`src/rtl/pipeline_ctrl_pkg.sv`:
```
// Shared pipeline-control definitions: hazard FSM encodings and the
// default widths/limits used by the ID-stage hazard controller.
package pipeline_ctrl_pkg;

  localparam int REG_IDX_W           = 5;
  localparam int MEM_TIMEOUT_DEFAULT = 64;

  typedef enum logic [1:0] {
    ST_RUN  = 2'd0,
    ST_LU   = 2'd1,
    ST_MEMW = 2'd2
  } hazard_state_e;

endpackage

```
`src/rtl/mem_wait_timer.sv`:
```
// Counts consecutive MEM wait cycles and releases a stuck access once
// MEM_TIMEOUT cycles have elapsed, latching a sticky timeout flag.
module mem_wait_timer
  import pipeline_ctrl_pkg::*;
#(
  parameter int MEM_TIMEOUT = MEM_TIMEOUT_DEFAULT
) (
  input  logic clk,
  input  logic rst_n,
  input  logic i_mem_access,
  input  logic i_mem_ready,
  output logic o_mw,
  output logic o_timeout_flag
);

  localparam int                WAIT_W = $clog2(MEM_TIMEOUT + 1);
  localparam logic [WAIT_W-1:0] LIMIT  = WAIT_W'(MEM_TIMEOUT);

  logic [WAIT_W-1:0] r_wait_cnt;
  logic [WAIT_W-1:0] w_wait_cnt_next;
  logic              r_timeout_flag;
  logic              w_waiting;
  logic              w_limit_hit;

  assign w_waiting   = i_mem_access & ~i_mem_ready;
  assign w_limit_hit = (r_wait_cnt == LIMIT);
  assign o_mw        = w_waiting & ~w_limit_hit;

  // Any cycle that is not an active wait (idle, ready, or the release cycle) clears the count.
  always_comb begin
    w_wait_cnt_next = {WAIT_W{1'b0}};
    if (o_mw) begin
      w_wait_cnt_next = r_wait_cnt + WAIT_W'(1);
    end else begin
      w_wait_cnt_next = {WAIT_W{1'b0}};
    end
  end

  // Wait counter and sticky timeout flag.
  always_ff @(posedge clk or negedge rst_n) begin
    if (!rst_n) begin
      r_wait_cnt     <= {WAIT_W{1'b0}};
      r_timeout_flag <= 1'b0;
    end else begin
      r_wait_cnt <= w_wait_cnt_next;
      if (w_waiting && w_limit_hit) begin
        r_timeout_flag <= 1'b1;
      end else begin
        r_timeout_flag <= r_timeout_flag;
      end
    end
  end

  assign o_timeout_flag = r_timeout_flag;

endmodule

```
`src/rtl/hazard_stall_unit.sv`:
```
// ID-stage hazard controller: turns load-use, taken-branch and MEM-wait
// hazards into stall/bubble/flush controls, with priority mw > branch > lu.
module hazard_stall_unit
  import pipeline_ctrl_pkg::*;
#(
  parameter int MEM_TIMEOUT = MEM_TIMEOUT_DEFAULT,
  parameter int CNT_W       = 16
) (
  input  logic                 clk,
  input  logic                 rst_n,
  input  logic [REG_IDX_W-1:0] read_reg_idx_1_ID,
  input  logic [REG_IDX_W-1:0] read_reg_idx_2_ID,
  input  logic                 read_reg_1_used_ID,
  input  logic                 read_reg_2_used_ID,
  input  logic [REG_IDX_W-1:0] write_reg_idx_EX,
  input  logic                 write_reg_flag_EX,
  input  logic                 mem_to_reg_flag_EX,
  input  logic                 branch_taken_EX,
  input  logic                 mem_access_MEM,
  input  logic                 mem_ready_MEM,
  output logic                 stall_IF_flag,
  output logic                 stall_ID_flag,
  output logic                 bubble_EX_flag,
  output logic                 flush_ID_flag,
  output logic                 stall_MEM_flag,
  output logic [1:0]           hazard_state,
  output logic                 mem_timeout_flag,
  output logic [CNT_W-1:0]     stall_cycle_cnt
);

  hazard_state_e    r_state;
  hazard_state_e    w_next_state;
  logic [CNT_W-1:0] r_stall_cnt;
  logic             w_mw;
  logic             w_lu;
  logic             w_timeout_flag;
  logic             w_stall_if;
  logic             w_stall_id;
  logic             w_bubble_ex;
  logic             w_flush_id;
  logic             w_stall_mem;

  mem_wait_timer #(
    .MEM_TIMEOUT (MEM_TIMEOUT)
  ) u_mem_wait_timer (
    .clk            (clk),
    .rst_n          (rst_n),
    .i_mem_access   (mem_access_MEM),
    .i_mem_ready    (mem_ready_MEM),
    .o_mw           (w_mw),
    .o_timeout_flag (w_timeout_flag)
  );

  // x0 is hardwired zero, so a load targeting it never produces a dependency.
  assign w_lu = write_reg_flag_EX & mem_to_reg_flag_EX
              & (write_reg_idx_EX != {REG_IDX_W{1'b0}})
              & ((read_reg_1_used_ID & (read_reg_idx_1_ID == write_reg_idx_EX))
               | (read_reg_2_used_ID & (read_reg_idx_2_ID == write_reg_idx_EX)));

  // Prioritised control outputs; everything is held low while in reset.
  always_comb begin
    w_stall_if  = 1'b0;
    w_stall_id  = 1'b0;
    w_bubble_ex = 1'b0;
    w_flush_id  = 1'b0;
    w_stall_mem = 1'b0;
    if (!rst_n) begin
      w_stall_mem = 1'b0;
    end else if (w_mw) begin
      w_stall_mem = 1'b1;
    end else if (branch_taken_EX) begin
      w_flush_id  = 1'b1;
      w_bubble_ex = 1'b1;
    end else if (w_lu) begin
      w_stall_if  = 1'b1;
      w_stall_id  = 1'b1;
      w_bubble_ex = 1'b1;
    end else begin
      w_stall_if = 1'b0;
    end
  end

  // Next state depends only on the serviced hazard, so the unused code recovers to RUN.
  always_comb begin
    w_next_state = ST_RUN;
    if (w_mw) begin
      w_next_state = ST_MEMW;
    end else if (w_lu && !branch_taken_EX) begin
      w_next_state = ST_LU;
    end else begin
      w_next_state = ST_RUN;
    end
  end

  // State register and saturating stall-cycle counter.
  always_ff @(posedge clk or negedge rst_n) begin
    if (!rst_n) begin
      r_state     <= ST_RUN;
      r_stall_cnt <= {CNT_W{1'b0}};
    end else begin
      r_state <= w_next_state;
      if ((w_stall_if || w_stall_mem) && (r_stall_cnt != {CNT_W{1'b1}})) begin
        r_stall_cnt <= r_stall_cnt + CNT_W'(1);
      end else begin
        r_stall_cnt <= r_stall_cnt;
      end
    end
  end

  assign stall_IF_flag    = w_stall_if;
  assign stall_ID_flag    = w_stall_id;
  assign bubble_EX_flag   = w_bubble_ex;
  assign flush_ID_flag    = w_flush_id;
  assign stall_MEM_flag   = w_stall_mem;
  assign hazard_state     = r_state;
  assign mem_timeout_flag = w_timeout_flag;
  assign stall_cycle_cnt  = r_stall_cnt;

endmodule

```
`config.mk`:
```
export PLATFORM = asap7
export DESIGN_NAME = hazard_stall_unit
export DESIGN_NICKNAME = d
export VERILOG_FILES = /design/src/rtl/pipeline_ctrl_pkg.sv /design/src/rtl/mem_wait_timer.sv /design/src/rtl/hazard_stall_unit.sv
export SDC_FILE = /design/constraint.sdc
export NUM_CORES = 1
export LEC_CHECK = 0
export ABC_AREA = 0
export BUFFER_PORTS_ARGS = -buffer_cell BUFx4_ASAP7_75t_R
export CAP_MARGIN = 20
export CELL_PAD_IN_SITES_DETAIL_PLACEMENT = 1
export CELL_PAD_IN_SITES_GLOBAL_PLACEMENT = 2
export CORE_ASPECT_RATIO = 0.9
export CORE_MARGIN = 1.5
export CORE_UTILIZATION = 34
export CORNER = BC
export CTS_BUF_LIST = BUFx8_ASAP7_75t_R BUFx16f_ASAP7_75t_R
export CTS_CLUSTER_DIAMETER = 8
export DETAILED_ROUTE_END_ITERATION = 6
export PLACE_DENSITY = 0.86
export SYNTH_ARGS = -nofsm -noshare
export SYNTH_HDL_FRONTEND = slang
export SYNTH_HIERARCHICAL = 1
export SYNTH_MINIMUM_KEEP_SIZE = 0
export SYNTH_SLANG_ARGS = --single-unit
```
`constraint.sdc`:
```
# times in ps, capacitances in fF
create_clock -name clk -period 310 [get_ports clk]
set_clock_uncertainty 15 [all_clocks]
set_input_delay 46.5 -clock clk [delete_from_list [all_inputs] [get_ports clk]]
set_output_delay 46.5 -clock clk [all_outputs]
set_load 2 [all_outputs]
```
# Word-level counts from Yosys, hierarchy flattened
# Index checks and enable logic that the tools add are counted.
dict set report totals {
  wordCells 41
  reg_bits 26
}
dict set report op_classes {
  mux 15
  reduce_logical 6
  add_sub_neg 2
  bitwise 10
  eq_ne 4
}
# operator n
set ops {}
lappend ops {{16-bit by 1-bit adder with 16-bit output, second input constant} 1}
lappend ops {{16-bit inequality test, second input constant} 1}
lappend ops {{1-bit 2-to-1 mux} 13}
lappend ops {{5-bit == test} 2}
lappend ops {{7-bit by 1-bit adder with 7-bit output, second input constant} 1}
lappend ops {{1-bit AND} 7}
lappend ops {{7-bit == test, second input constant} 1}
lappend ops {{7-bit 2-to-1 mux} 1}
lappend ops {{5-bit nonzero test} 1}
lappend ops {{1-bit logical AND} 3}
lappend ops {{2-bit 2-to-1 mux} 1}
lappend ops {{1-bit NOT} 2}
lappend ops {{1-bit logical NOT} 1}
lappend ops {{1-bit logical OR} 1}
lappend ops {{1-bit OR} 1}

# Longest topological paths before layout
# Gate-level depths: netlist of the first run.
dict set report depth {
  ltp_word 10
  mapped_depth 11
  mapped_depth_nobuf 8
}

# By module
# The synthesis of the first run kept the hierarchy.
# module area_per_inst_um2 seq_area_each_um2 instances cells_per_inst
set modules_own_cells {}
lappend modules_own_cells {hazard_stall_unit 16.607 6.823 1 113}
lappend modules_own_cells {mem_wait_timer 5.890 3.033 1 38}

# Worst setup path before layout of the first run
# Ideal clock, no wire load.
dict set report synth_path {
  path_kind {flip-flop to flip-flop}
  startpoint {register u_mem_wait_timer.r_wait_cnt[0]}
  endpoint {register r_stall_cnt[1], in the netlist stall_cycle_cnt[1]}
  t_arrival_ps 269.0
  path_slack_ps 10.5
  setup_time_ps 15.5
  path_stages_with_launch 12
  required_ps 279.5
  synth_period_minus_slack_ps 299.5
  path_cell_list {DFFASRHQNx1 > BUFx6f > NAND2x1 > OR5x1 > AND2x2 > INVx1 > AND5x1 > AO32x1 > BUFx2 > BUFx2 > AND3x2 > XNOR2x1}
}
dict set report synth_via {
  elab_chain_len 7
  word_cells_on_any_way 9
  classes_between {eq/ne: 1; mux: 4; bitwise: 2; reduce/logical: 2}
}
# item line_no
set synth_rtl {}
lappend synth_rtl {{from (decl)} mem_wait_timer.sv:19} ;# logic [WAIT_W-1:0] r_wait_cnt;
lappend synth_rtl {{from (signal assigned)} mem_wait_timer.sv:42} ;# r_wait_cnt <= {WAIT_W{1'b0}};
lappend synth_rtl {{from (signal assigned)} mem_wait_timer.sv:45} ;# r_wait_cnt <= w_wait_cnt_next;
lappend synth_rtl {{7-bit == test *} mem_wait_timer.sv:26} ;# assign w_limit_hit = (r_wait_cnt == LIMIT);
lappend synth_rtl {{1-bit NOT *} mem_wait_timer.sv:27} ;# assign o_mw = w_waiting & ~w_limit_hit;
lappend synth_rtl {{1-bit AND *} mem_wait_timer.sv:27}
lappend synth_rtl {{net w_mw} hazard_stall_unit.sv:34} ;# logic w_mw;
lappend synth_rtl {{1-bit 2-to-1 mux} hazard_stall_unit.sv:69} ;# end else if (w_mw) begin
lappend synth_rtl {{1-bit 2-to-1 mux} hazard_stall_unit.sv:67} ;# if (!rst_n) begin
lappend synth_rtl {{1-bit logical OR *} hazard_stall_unit.sv:102} ;# if ((w_stall_if || w_stall_mem) && (r_stall_cnt != {CNT_W{1'b1}})) begin
lappend synth_rtl {{1-bit logical AND *} hazard_stall_unit.sv:102}
lappend synth_rtl {{to (signal assigned)} hazard_stall_unit.sv:99} ;# r_stall_cnt <= {CNT_W{1'b0}};
lappend synth_rtl {{to (signal assigned)} hazard_stall_unit.sv:103} ;# r_stall_cnt <= r_stall_cnt + CNT_W'(1);
lappend synth_rtl {{to (signal assigned)} hazard_stall_unit.sv:105} ;# r_stall_cnt <= r_stall_cnt;
lappend synth_rtl {{to (decl)} hazard_stall_unit.sv:33} ;# logic [CNT_W-1:0] r_stall_cnt;
# The timed path passes the listed nets; every way through them passes the cells marked *.
# A chain may end at the register's enable or synchronous reset.

# Worst setup path in the final report of the first run
dict set report layout_path {
  startpoint {register u_mem_wait_timer.r_wait_cnt[5]}
  endpoint {output stall_IF_flag}
}
dict set report layout_via {
  elab_chain_len 5
}
# item line_no
set layout_rtl {}
lappend layout_rtl {{7-bit == test} mem_wait_timer.sv:26}
lappend layout_rtl {{1-bit NOT} mem_wait_timer.sv:27}
lappend layout_rtl {{1-bit AND} mem_wait_timer.sv:27}
lappend layout_rtl {{net w_mw} hazard_stall_unit.sv:34}
lappend layout_rtl {{1-bit 2-to-1 mux} hazard_stall_unit.sv:69}
lappend layout_rtl {{1-bit 2-to-1 mux} hazard_stall_unit.sv:67}
lappend layout_rtl {{to (decl)} hazard_stall_unit.sv:21} ;# output logic stall_IF_flag,
# The timed path passes the listed nets, and every way through them passes these cells.

==> results.py, run 1 <==
metrics = {
    "run_status": {
        "outcome": "complete, no violations",
    },
    "setup_path": {
        "cp_top_family": "simple AND/OR/NAND/NOR gates",
        "critPathMaxStageDelay_ps": 54,
        "critPathMaxFanout": 4,
        "endpoint_kind": "primary output",
        "worstPathRequired_ps": 249,
        "crit_arrival_ps": 240,
        "crit_path_start_kind": "flop",
        "critical_path_class": "reg2out",
        "cp.buffers_inverters": 2,
        "crit_slowest_cell": "DFFASRHQNx1",
        "crit_chain": "NAND2x1, OR5x1, AND2x2, INVx1, AND5x1, AND3x1, BUFx4",
    },
    "finish": {
        "num_antenna_cells": 0,
        "drive_above_1_share_pct": 43.2,
        "syn_to_final_growth_pct": 37.1,
        "multi_input_area_sq_um": 10.8,
        "final_util_pct": 47.8,
        "regArea_sq_um": 9.86,
        "final_nets": 255,
        "n_fill_cell": 453,
    },
    "placed_design": {
        "io_buffers": 47,
        "pre_cts_ws_ps": 26.8,
        "place_congestion": 0.544,
        "dp_hpwl_um": 380,
    },
    "sta": {
        "fmax_mhz": 3320,
        "worst_pin_slew_ps": 56.2,
        "tns_ps": 0,
        "hold_viol_final": 0,
        "period_share_pct": 97.1,
        "rsz0062_at_grt": "false",
        "setup_ws_ps": 8.85,
        "setup_viol": 0,
        "slew_headroom_pct": 82.4,
        "fin_crit_ps": 301,
        "slew_violations": 0,
    },
    "logic_synthesis": {
        "ys.warnings.count": 33,
        "synth-main-ff-cell": "DFFASRHQNx1",
        "synth_cells": 151,
        "synth-seq-cells": 26,
        "synth_area_sq_um": 22.5,
        "postSynth.asyncResetShare_pct": 100,
        "yosysSeqAreaShare_pct": 43.8,
        "synth_cell_types": 27,
        "syn_avg_cell_area_sq_um": 0.149,
    },
    "pwr": {
        "power_w": 0.000510,
        "ir_drop_uv": 3390,
        "cellPowerDensity_nw_per_um2": 16500,
        "leakage_nw": 18.2,
    },
    "die": {
        "num_io_pins": 48,
        "dieHeight_um": 10.7,
        "die_w_um": 11.6,
        "core_region_area_sq_um": 64.5,
        "initial_core_util_pct": 34.9,
        "num_rows": 28,
        "dieArea_sq_um": 124,
    },
    "routing": {
        "vias_per_cell": 5.54,
        "drc_errors": 0,
        "wl_per_cell_um": 1.60,
        "drtPass1Iterations": 2,
        "detail-route-antenna-nets": 0,
        "wl_um": 456,
        "drt_iter0_markers": 17,
        "dr_total_vias": 1579,
    },
    "cts": {
        "ctsResizeCount": 0,
        "cts-buffers-inserted": 3,
        "cts_max_level": 1,
        "clockBufferDepth": 2,
        "cts_sinks": 26,
        "cts_hold_buffers": 0,
        "clock_latency_ps": 36,
        "cts_root_buf": "BUFx8",
        "cts_tree": "done",
        "path_clk_slew_ps": 13,
        "postCtsSetupBuffers": 0,
    },
    "min_path": {
        "hold_class": "in2async",
    },
    "global_routing": {
        "grt_usage_pct": 4.62,
        "grt_pass1_wl_um": 741,
        "grt_max_degree": 32,
        "grt-ovfl-total": 0,
        "grt_pass1_vias": 1559,
    },
    "run": {
        "maxCapViolations": 0,
    },
}
==> cell type report <==
cell class | count | share of cell area, %
Timing Repair Buffer | 56 | 18.3
Inverter | 29 | 4.11
Tap cell | 56 | 5.30
Multi-Input combinational cell | 89 | 34.9
Tie cell | 26 | 3.69
Sequential cell | 26 | 32.0
Clock buffer | 3 | 1.70
==> report_power, final <==
group	switching, W	internal (W)	leakage [nW]
clock	0.0000381	0.0000442	0.457
combinational	0.0000921	0.000136	14.7
sequential	0.0000401	0.000160	3.05
total	0.000170	0.000340	18.2
==> Yosys cell counts (3+ instances only) <==
library cell,count,area (sq um)
BUFx2,3,0.219
NAND2x1,6,0.525
OR5x1,5,0.583
OAI21x1,4,0.467
INVx1,29,1.27
DFFASRHQNx1,26,9.86
AND3x2,6,0.612
AND3x1,10,0.875
AND2x2,4,0.350
NOR2x1,4,0.350
XNOR2x1,8,1.40
OR4x2,3,0.350
AND4x1,4,0.408
XNOR2x2,15,2.41
AND4x2,7,0.816
==> path summary, 6_finish.rpt <==
check | from | end | slack (ps) | cells after the start
setup reg to reg | stall_cycle_cnt[0] | stall_cycle_cnt[7] | 22 | 6
min in group clk | mem_access_MEM | u_mem_wait_timer/r_wait_cnt[1] | 12 | 2
hold / removal | rst_n | u_mem_wait_timer/o_timeout_flag | 3 | 1
hold reg to reg | u_mem_wait_timer/o_timeout_flag | u_mem_wait_timer/o_timeout_flag | 23 | 1
setup / recovery | u_mem_wait_timer/r_wait_cnt[5] | stall_IF_flag | 9 | 7
max in group asynchronous | rst_n | stall_cycle_cnt[14] | 261 | 1
==> routing by layer <==
layer  global-route usage [%]  wire length, um
M2                       9.25              177
M3                       8.99              211
M4                       2.66               50
M5                       1.74               17
M6                          0                0
M7                          0                0
==> layout by cell type (no fill, tap or decap), drive strengths merged <==
cell / count
AOI21: 2
AO32: 2
AND2: 4
AND4: 11
NOR3: 1
TIEHI: 26
BUF: 59
AND3: 16
XNOR2: 23
DFFASRHQN: 26
OR3: 2
OR4: 4
NAND2: 6
XOR2: 2
OAI21: 4
OR5: 6
INV: 29
NOR2: 4
AND5: 1
OA211: 1
==> per-stage QoR <==
stage,instances,hold slack (ps),instance area [sq um]
floorplan,175,14.6,23.5
finish,285,3.27,30.8
CTS,285,5.97,30.8
detailed placement,282,22.6,30.3
global placement,282,22.7,30.3
global route,285,4.38,30.8
==> worst register-to-register path, stage delays in order, from the launching register on <==
cell and delay [ps]:
DFFASRHQNx1 43, OR5x1 37, OR4x1 32, OR5x1 42, OR5x2 60, AND4x2 25
XNOR2x2 20
==> kinds of logic after synthesis <==
logic type             after synthesis  share of synthesized area, %
AND/OR/NAND/NOR                     55                          24.9
buffers and inverters               34                          7.91
flip-flops                          26                          43.8
XOR/XNOR                            25                          18.3
AO/OA/AOI/OAI                        9                          4.67
other                                2                         0.389
==> registers in the layout, indices dropped and copies added (netlist names) <==
| signal | flops |
|---|---|
| stall_cycle_cnt | 16 |
| u_mem_wait_timer/r_wait_cnt | 7 |
| hazard_state | 2 |
| u_mem_wait_timer/o_timeout_flag | 1 |
No activity file was read; power rests on OpenSTA's default activity.
==> run 2: changes to the inputs <==
--- a/config.mk
+++ b/config.mk
@@ -18,6 +18,7 @@
 export CTS_CLUSTER_DIAMETER = 8
 export DETAILED_ROUTE_END_ITERATION = 6
 export PLACE_DENSITY = 0.86
+export SETUP_SLACK_MARGIN = 50.0
 export SYNTH_ARGS = -nofsm -noshare
 export SYNTH_HDL_FRONTEND = slang
 export SYNTH_HIERARCHICAL = 1
==> run 2 against run 1 <==
Against the previous run: count of clock-buffer cells in the layout increased by 1; via count up 5.8%; flip-flop and latch count stayed put; critical path depth did not move; first-iteration DRC count rose to 4.4 times the previous value; combinational power increased by 6%; sequential share of layout area shrank 2.8 points; die area unchanged; non-clock buffer count up 16; critical path type unchanged; critical endpoint is now stall_ID_flag; largest cell class unchanged.
==> results.py, run 2 (synthesis results as in run 1) <==
metrics = {
    "sta": {
        "slew_headroom_pct": 80.9,
        "rsz0062_at_grt": "true",
        "tns_ps": 0,
        "slew_violations": 0,
        "setup_ws_ps": 38.1,
        "hold_viol_final": 0,
        "worst_pin_slew_ps": 61.2,
        "fin_crit_ps": 272,
        "fmax_mhz": 3680,
        "period_share_pct": 87.7,
        "setup_viol": 0,
    },
    "finish": {
        "layout_commonest_cell": "BUFx4",
        "largest_reg_flops": 16,
        "n_fill_cell": 453,
        "stdcell_area_sq_um": 33.8,
        "drive_above_1_share_pct": 48.4,
        "final_nets": 271,
        "layout_common_cells": "BUFx4, INVx1, DFFASRHQNx1, TIEHIx1, BUFx3",
        "syn_to_final_growth_pct": 50.4,
        "num_antenna_cells": 0,
    },
    "setup_path": {
        "r2r_slack_ps": 48,
        "crit_arrival_ps": 210,
        "critical_path_class": "reg2out",
        "r2r_cells": 9,
        "critPathMaxFanout": 4,
        "crit_slowest_cell": "DFFASRHQNx1",
        "cp.buffers_inverters": 2,
        "timing.rr.start": "u_mem_wait_timer/r_wait_cnt[3]",
        "critPathMaxStageDelay_ps": 50,
        "endpoint_kind": "primary output",
        "r2r_end": "stall_cycle_cnt[9]",
        "cp_top_family": "simple AND/OR/NAND/NOR gates",
        "crit_path_start_kind": "flop",
        "crit_chain": "NAND2x1, OR5x1, AND2x4, INVx4, AND5x2, AND3x4, BUFx6f",
        "cp.depth": 7,
        "worstPathRequired_ps": 249,
    },
    "placed_design": {
        "io_buffers": 47,
        "dp_hpwl_um": 390,
        "placed_area_sq_um": 30.6,
        "place_congestion": 0.497,
        "pre_cts_ws_ps": 25.7,
    },
    "cts": {
        "clock_latency_ps": 36,
        "cts_tree": "done",
        "cts_sinks": 26,
        "cts_max_level": 1,
        "clockBufferDepth": 2,
        "cts-buffers-inserted": 3,
        "path_clk_slew_ps": 14,
        "cts_root_buf": "BUFx8",
    },
    "routing": {
        "vias_per_cell": 5.53,
        "drt_iter0_markers": 75,
        "drtPass1Iterations": 2,
        "wl_um": 507,
        "wl_per_cell_um": 1.68,
        "drc_errors": 0,
        "wl_m3_um": 256,
        "dr_total_vias": 1671,
        "detail-route-antenna-nets": 0,
        "m4_length_um": 37,
        "wirelength_m2_um": 188,
    },
    "die": {
        "die_w_um": 11.6,
        "initial_core_util_pct": 34.9,
        "dieArea_sq_um": 124,
        "core_region_area_sq_um": 64.5,
        "dieHeight_um": 10.7,
        "num_rows": 28,
        "num_io_pins": 48,
    },
    "run_status": {
        "outcome": "complete, no violations",
    },
    "global_routing": {
        "grt_pass1_wl_um": 796,
        "grt_pass1_vias": 1680,
        "grt-ovfl-total": 0,
        "grt_usage_pct": 4.97,
        "grt_max_degree": 32,
    },
    "pwr": {
        "cellPowerDensity_nw_per_um2": 16000,
        "ir_drop_uv": 3220,
        "leakage_nw": 22.0,
    },
    "min_path": {
        "hold_class": "in2async",
    },
    "run": {
        "maxCapViolations": 0,
    },
}
## run 2: changes by cell type in the layout (fill, tap and decap cells not counted), sizes merged
cell / change
BUF: +17
## run 2: per-stage QoR
step                instances  hold slack (ps)  power [W]  utilization [%]
floorplan                 175             14.6   0.000328                -
global placement          279             22.3   0.000425             47.5
detailed placement        279             22.7   0.000427             47.5
CTS                       297             6.25   0.000542             51.6
global route              302             4.23   0.000559             52.4
finish                    302             3.86   0.000541             52.4
## run 2: per-layer routing
metal  vias up  part of all wire, %  GRT usage, %
M4          32                  7.3          2.15
M7           -                    0             0
M3          75                   50          10.4
M1         650                    -             -
M5           0                  4.7          1.94
M6           0                    0             0
M2         914                   37          9.75
## run 2: area by class of cell
type | instances | area (sq um) | share of cell area [%]
Clock buffer | 4 | 0.700 | 2.07
Timing Repair Buffer | 72 | 7.45 | 22.0
Tap cell | 56 | 1.63 | 4.83
Sequential cell | 26 | 9.86 | 29.1
Inverter | 29 | 1.31 | 3.88
Tie cell | 26 | 1.14 | 3.36
Multi-Input combinational cell | 89 | 11.7 | 34.7
## run 2: timing repair
action / in CTS / in global routing
endpoints found under the setup margin: 19 / 20
resized for setup: 20 / 3
cloned: 1 / 1
hold endpoints to repair: 0 / 0
pin swaps: 13 / 8
setup buffers: 13 / 4
hold buffers: 0 / 0
## run 2: how the worst max path moves through the flow
stage                                    from                   to  slack, ps
6_report       u_mem_wait_timer/r_wait_cnt[3]        stall_ID_flag         38
3_5_place_dp               stall_cycle_cnt[2]  stall_cycle_cnt[13]         26
3_3_place_gp               stall_cycle_cnt[2]   stall_cycle_cnt[7]         28
2_1_floorplan  u_mem_wait_timer/r_wait_cnt[1]   stall_cycle_cnt[2]         32
5_1_grt        u_mem_wait_timer/r_wait_cnt[3]        stall_IF_flag         32
4_1_cts        u_mem_wait_timer/r_wait_cnt[3]        stall_ID_flag         36
## run 2: report_power, final
| part | total [W] | leakage [nW] | internal (W) | switching (W) |
|---|---|---|---|---|
| logic | 0.000242 | 18.3 | 0.000144 | 0.0000977 |
| registers | 0.000200 | 3.05 | 0.000160 | 0.0000405 |
| clock network | 0.0000987 | 0.609 | 0.0000585 | 0.0000402 |
==> run 3: changes to the inputs <==
--- a/config.mk
+++ b/config.mk
@@ -7,7 +7,6 @@
 export LEC_CHECK = 0
 export ABC_AREA = 0
 export BUFFER_PORTS_ARGS = -buffer_cell BUFx4_ASAP7_75t_R
-export CAP_MARGIN = 20
 export CELL_PAD_IN_SITES_DETAIL_PLACEMENT = 1
 export CELL_PAD_IN_SITES_GLOBAL_PLACEMENT = 2
 export CORE_ASPECT_RATIO = 0.9
@@ -15,9 +14,9 @@
 export CORE_UTILIZATION = 34
 export CORNER = BC
 export CTS_BUF_LIST = BUFx8_ASAP7_75t_R BUFx16f_ASAP7_75t_R
-export CTS_CLUSTER_DIAMETER = 8
+export CTS_CLUSTER_DIAMETER = 30
 export DETAILED_ROUTE_END_ITERATION = 6
-export PLACE_DENSITY = 0.86
+export PLACE_DENSITY = 0.88
 export SETUP_SLACK_MARGIN = 50.0
 export SYNTH_ARGS = -nofsm -noshare
 export SYNTH_HDL_FRONTEND = slang
==> run 3 against run 2 <==
Against the previous run: the run now ends with hold timing unresolved; sequential power is essentially flat; final cell count is 0.33% lower; total power fell by 1.6%; first-iteration DRC count down 60%; clock power is 11% lower; largest cell class unchanged.
==> results.py, run 3 (synthesis results as in run 1) <==
metrics = {
    "run_status": {
        "outcome": "finished, violations left",
        "failed_checks": "hold timing",
    },
    "cts": {
        "cts_max_level": 1,
        "clockBufferDepth": 2,
        "path_clk_slew_ps": 15,
        "clock_latency_ps": 36,
        "cts_tree": "done",
        "cts-buffers-inserted": 3,
        "cts_sinks": 26,
        "cts_root_buf": "BUFx8",
    },
    "setup_path": {
        "r2r_end": "stall_cycle_cnt[1]",
        "critPathMaxFanout": 5,
        "crit_chain": "OR5x1, OR4x1, OR5x1, OR5x2, BUFx3, BUFx6f, AND3x4, XNOR2x1",
        "cp.buffers_inverters": 2,
        "r2r_cells": 8,
        "cp_top_family": "simple AND/OR/NAND/NOR gates",
        "worstPathRequired_ps": 318,
        "timing.rr.start": "stall_cycle_cnt[3]",
        "crit_path_start_kind": "flop",
        "endpoint_kind": "flop",
        "r2r_slack_ps": 42,
        "critPathMaxStageDelay_ps": 44,
        "crit_arrival_ps": 276,
        "crit_slowest_cell": "DFFASRHQNx1",
        "path_common_cell": "OR5x1",
        "critical_path_class": "reg2reg",
    },
    "finish": {
        "num_antenna_cells": 0,
        "layout_commonest_cell": "BUFx4",
        "stdcell_area_sq_um": 33.5,
        "syn_to_final_growth_pct": 49.1,
        "final_nets": 270,
        "layout_common_cells": "BUFx4, INVx1, DFFASRHQNx1, TIEHIx1, BUFx3",
        "largest_reg_flops": 16,
        "drive_above_1_share_pct": 48.2,
    },
    "sta": {
        "fin_crit_ps": 268,
        "rsz0062_at_grt": "true",
        "fin_hold_ws_ps": -0.0682,
        "period_share_pct": 86.5,
        "fmax_mhz": 3730,
        "tns_ps": 0,
        "slew_violations": 0,
        "setup_viol": 0,
        "setup_ws_ps": 41.7,
        "slew_headroom_pct": 78.5,
        "worst_pin_slew_ps": 68.9,
        "hold_viol_final": 1,
    },
    "global_routing": {
        "grt_pass1_vias": 1658,
        "grt-ovfl-total": 0,
        "grt_max_degree": 32,
        "grt_pass1_wl_um": 804,
        "grt_usage_pct": 5.00,
    },
    "die": {
        "die_w_um": 11.6,
        "dieHeight_um": 10.7,
        "initial_core_util_pct": 34.9,
        "dieArea_sq_um": 124,
        "core_region_area_sq_um": 64.5,
        "num_rows": 28,
        "num_io_pins": 48,
    },
    "routing": {
        "drtPass1Iterations": 2,
        "wl_m3_um": 256,
        "m4_length_um": 34,
        "drt_iter0_markers": 30,
        "wirelength_m2_um": 188,
        "detail-route-antenna-nets": 0,
        "dr_total_vias": 1702,
        "drc_errors": 0,
        "wl_per_cell_um": 1.67,
        "wl_um": 504,
        "vias_per_cell": 5.65,
    },
    "run": {
        "maxCapViolations": 0,
    },
    "pwr": {
        "ir_drop_uv": 3420,
        "leakage_nw": 21.8,
        "cellPowerDensity_nw_per_um2": 15900,
        "power_w": 0.000532,
    },
    "placed_design": {
        "placed_area_sq_um": 30.6,
        "pre_cts_ws_ps": 25.6,
        "place_congestion": 0.494,
        "dp_hpwl_um": 388,
        "io_buffers": 47,
    },
    "min_path": {
        "hold_class": "in2async",
    },
}
[run 3: cell types whose count changed in the layout (fill, tap and decap cells not counted), sizes merged]
cell,change
BUF,-2
INV,+1
[run 3: layout make-up]
class	count	area [sq um]
Inverter	29	1.31
Timing Repair Buffer	71	7.28
Sequential cell	26	9.86
Tap cell	56	1.63
Clock buffer	3	0.525
Tie cell	26	1.14
Clock inverter	1	0.0729
Multi-Input combinational cell	89	11.7
Fill cell	443	31.0
[run 3: worst max-delay path by stage]
stage                                         startpoint                  to  slack (ps)  depth (start not counted)
after global placement                stall_cycle_cnt[4]  stall_cycle_cnt[7]          30                          6
after global routing      u_mem_wait_timer/r_wait_cnt[4]       stall_ID_flag          37                          7
after floorplan           u_mem_wait_timer/r_wait_cnt[1]  stall_cycle_cnt[2]          32                         10
after detailed placement              stall_cycle_cnt[2]  stall_cycle_cnt[7]          26                          6
final                                 stall_cycle_cnt[3]  stall_cycle_cnt[1]          42                          8
after CTS                 u_mem_wait_timer/r_wait_cnt[4]       stall_ID_flag          41                          7
[run 3: metrics by stage]
step / instances / utilization (%)
after global routing: 301 / 52.0
after detailed placement: 279 / 47.5
after floorplan: 175 / -
after global placement: 279 / 47.5
after CTS: 296 / 51.1
final: 301 / 52.0
[run 3: what timing repair did]
| action | in CTS | in global routing |
|---|---|---|
| gates resized for setup | 14 | 7 |
| gates cloned | 0 | 1 |
| endpoints found under the setup margin | 19 | 19 |
| hold buffers | 0 | 0 |
| pin swaps | 7 | 9 |
| setup buffers | 13 | 4 |
[run 3: where the power goes]
group          total (W)  internal (W)  switching (W)
Combinational   0.000244      0.000146      0.0000979
Sequential      0.000200      0.000160      0.0000403
Clock          0.0000878     0.0000458      0.0000420
Total           0.000532      0.000352       0.000180
[run 3: worst reg2reg max path: stages (launching register included)]
cell and delay (ps):
DFFASRHQNx1 44, OR5x1 37, OR4x1 28, OR5x1 31, OR5x2 40, BUFx3 17, BUFx6f 13, AND3x4 21
XNOR2x1 9
[run 3: layer usage]
metal	GRT usage (%)	up-vias	share of wire, %
M1	-	650	-
M2	10.1	942	37
M3	10.3	81	51
M4	2.31	29	6.7
M5	1.57	0	4.6
M6	0	0	0
M7	0	-	0
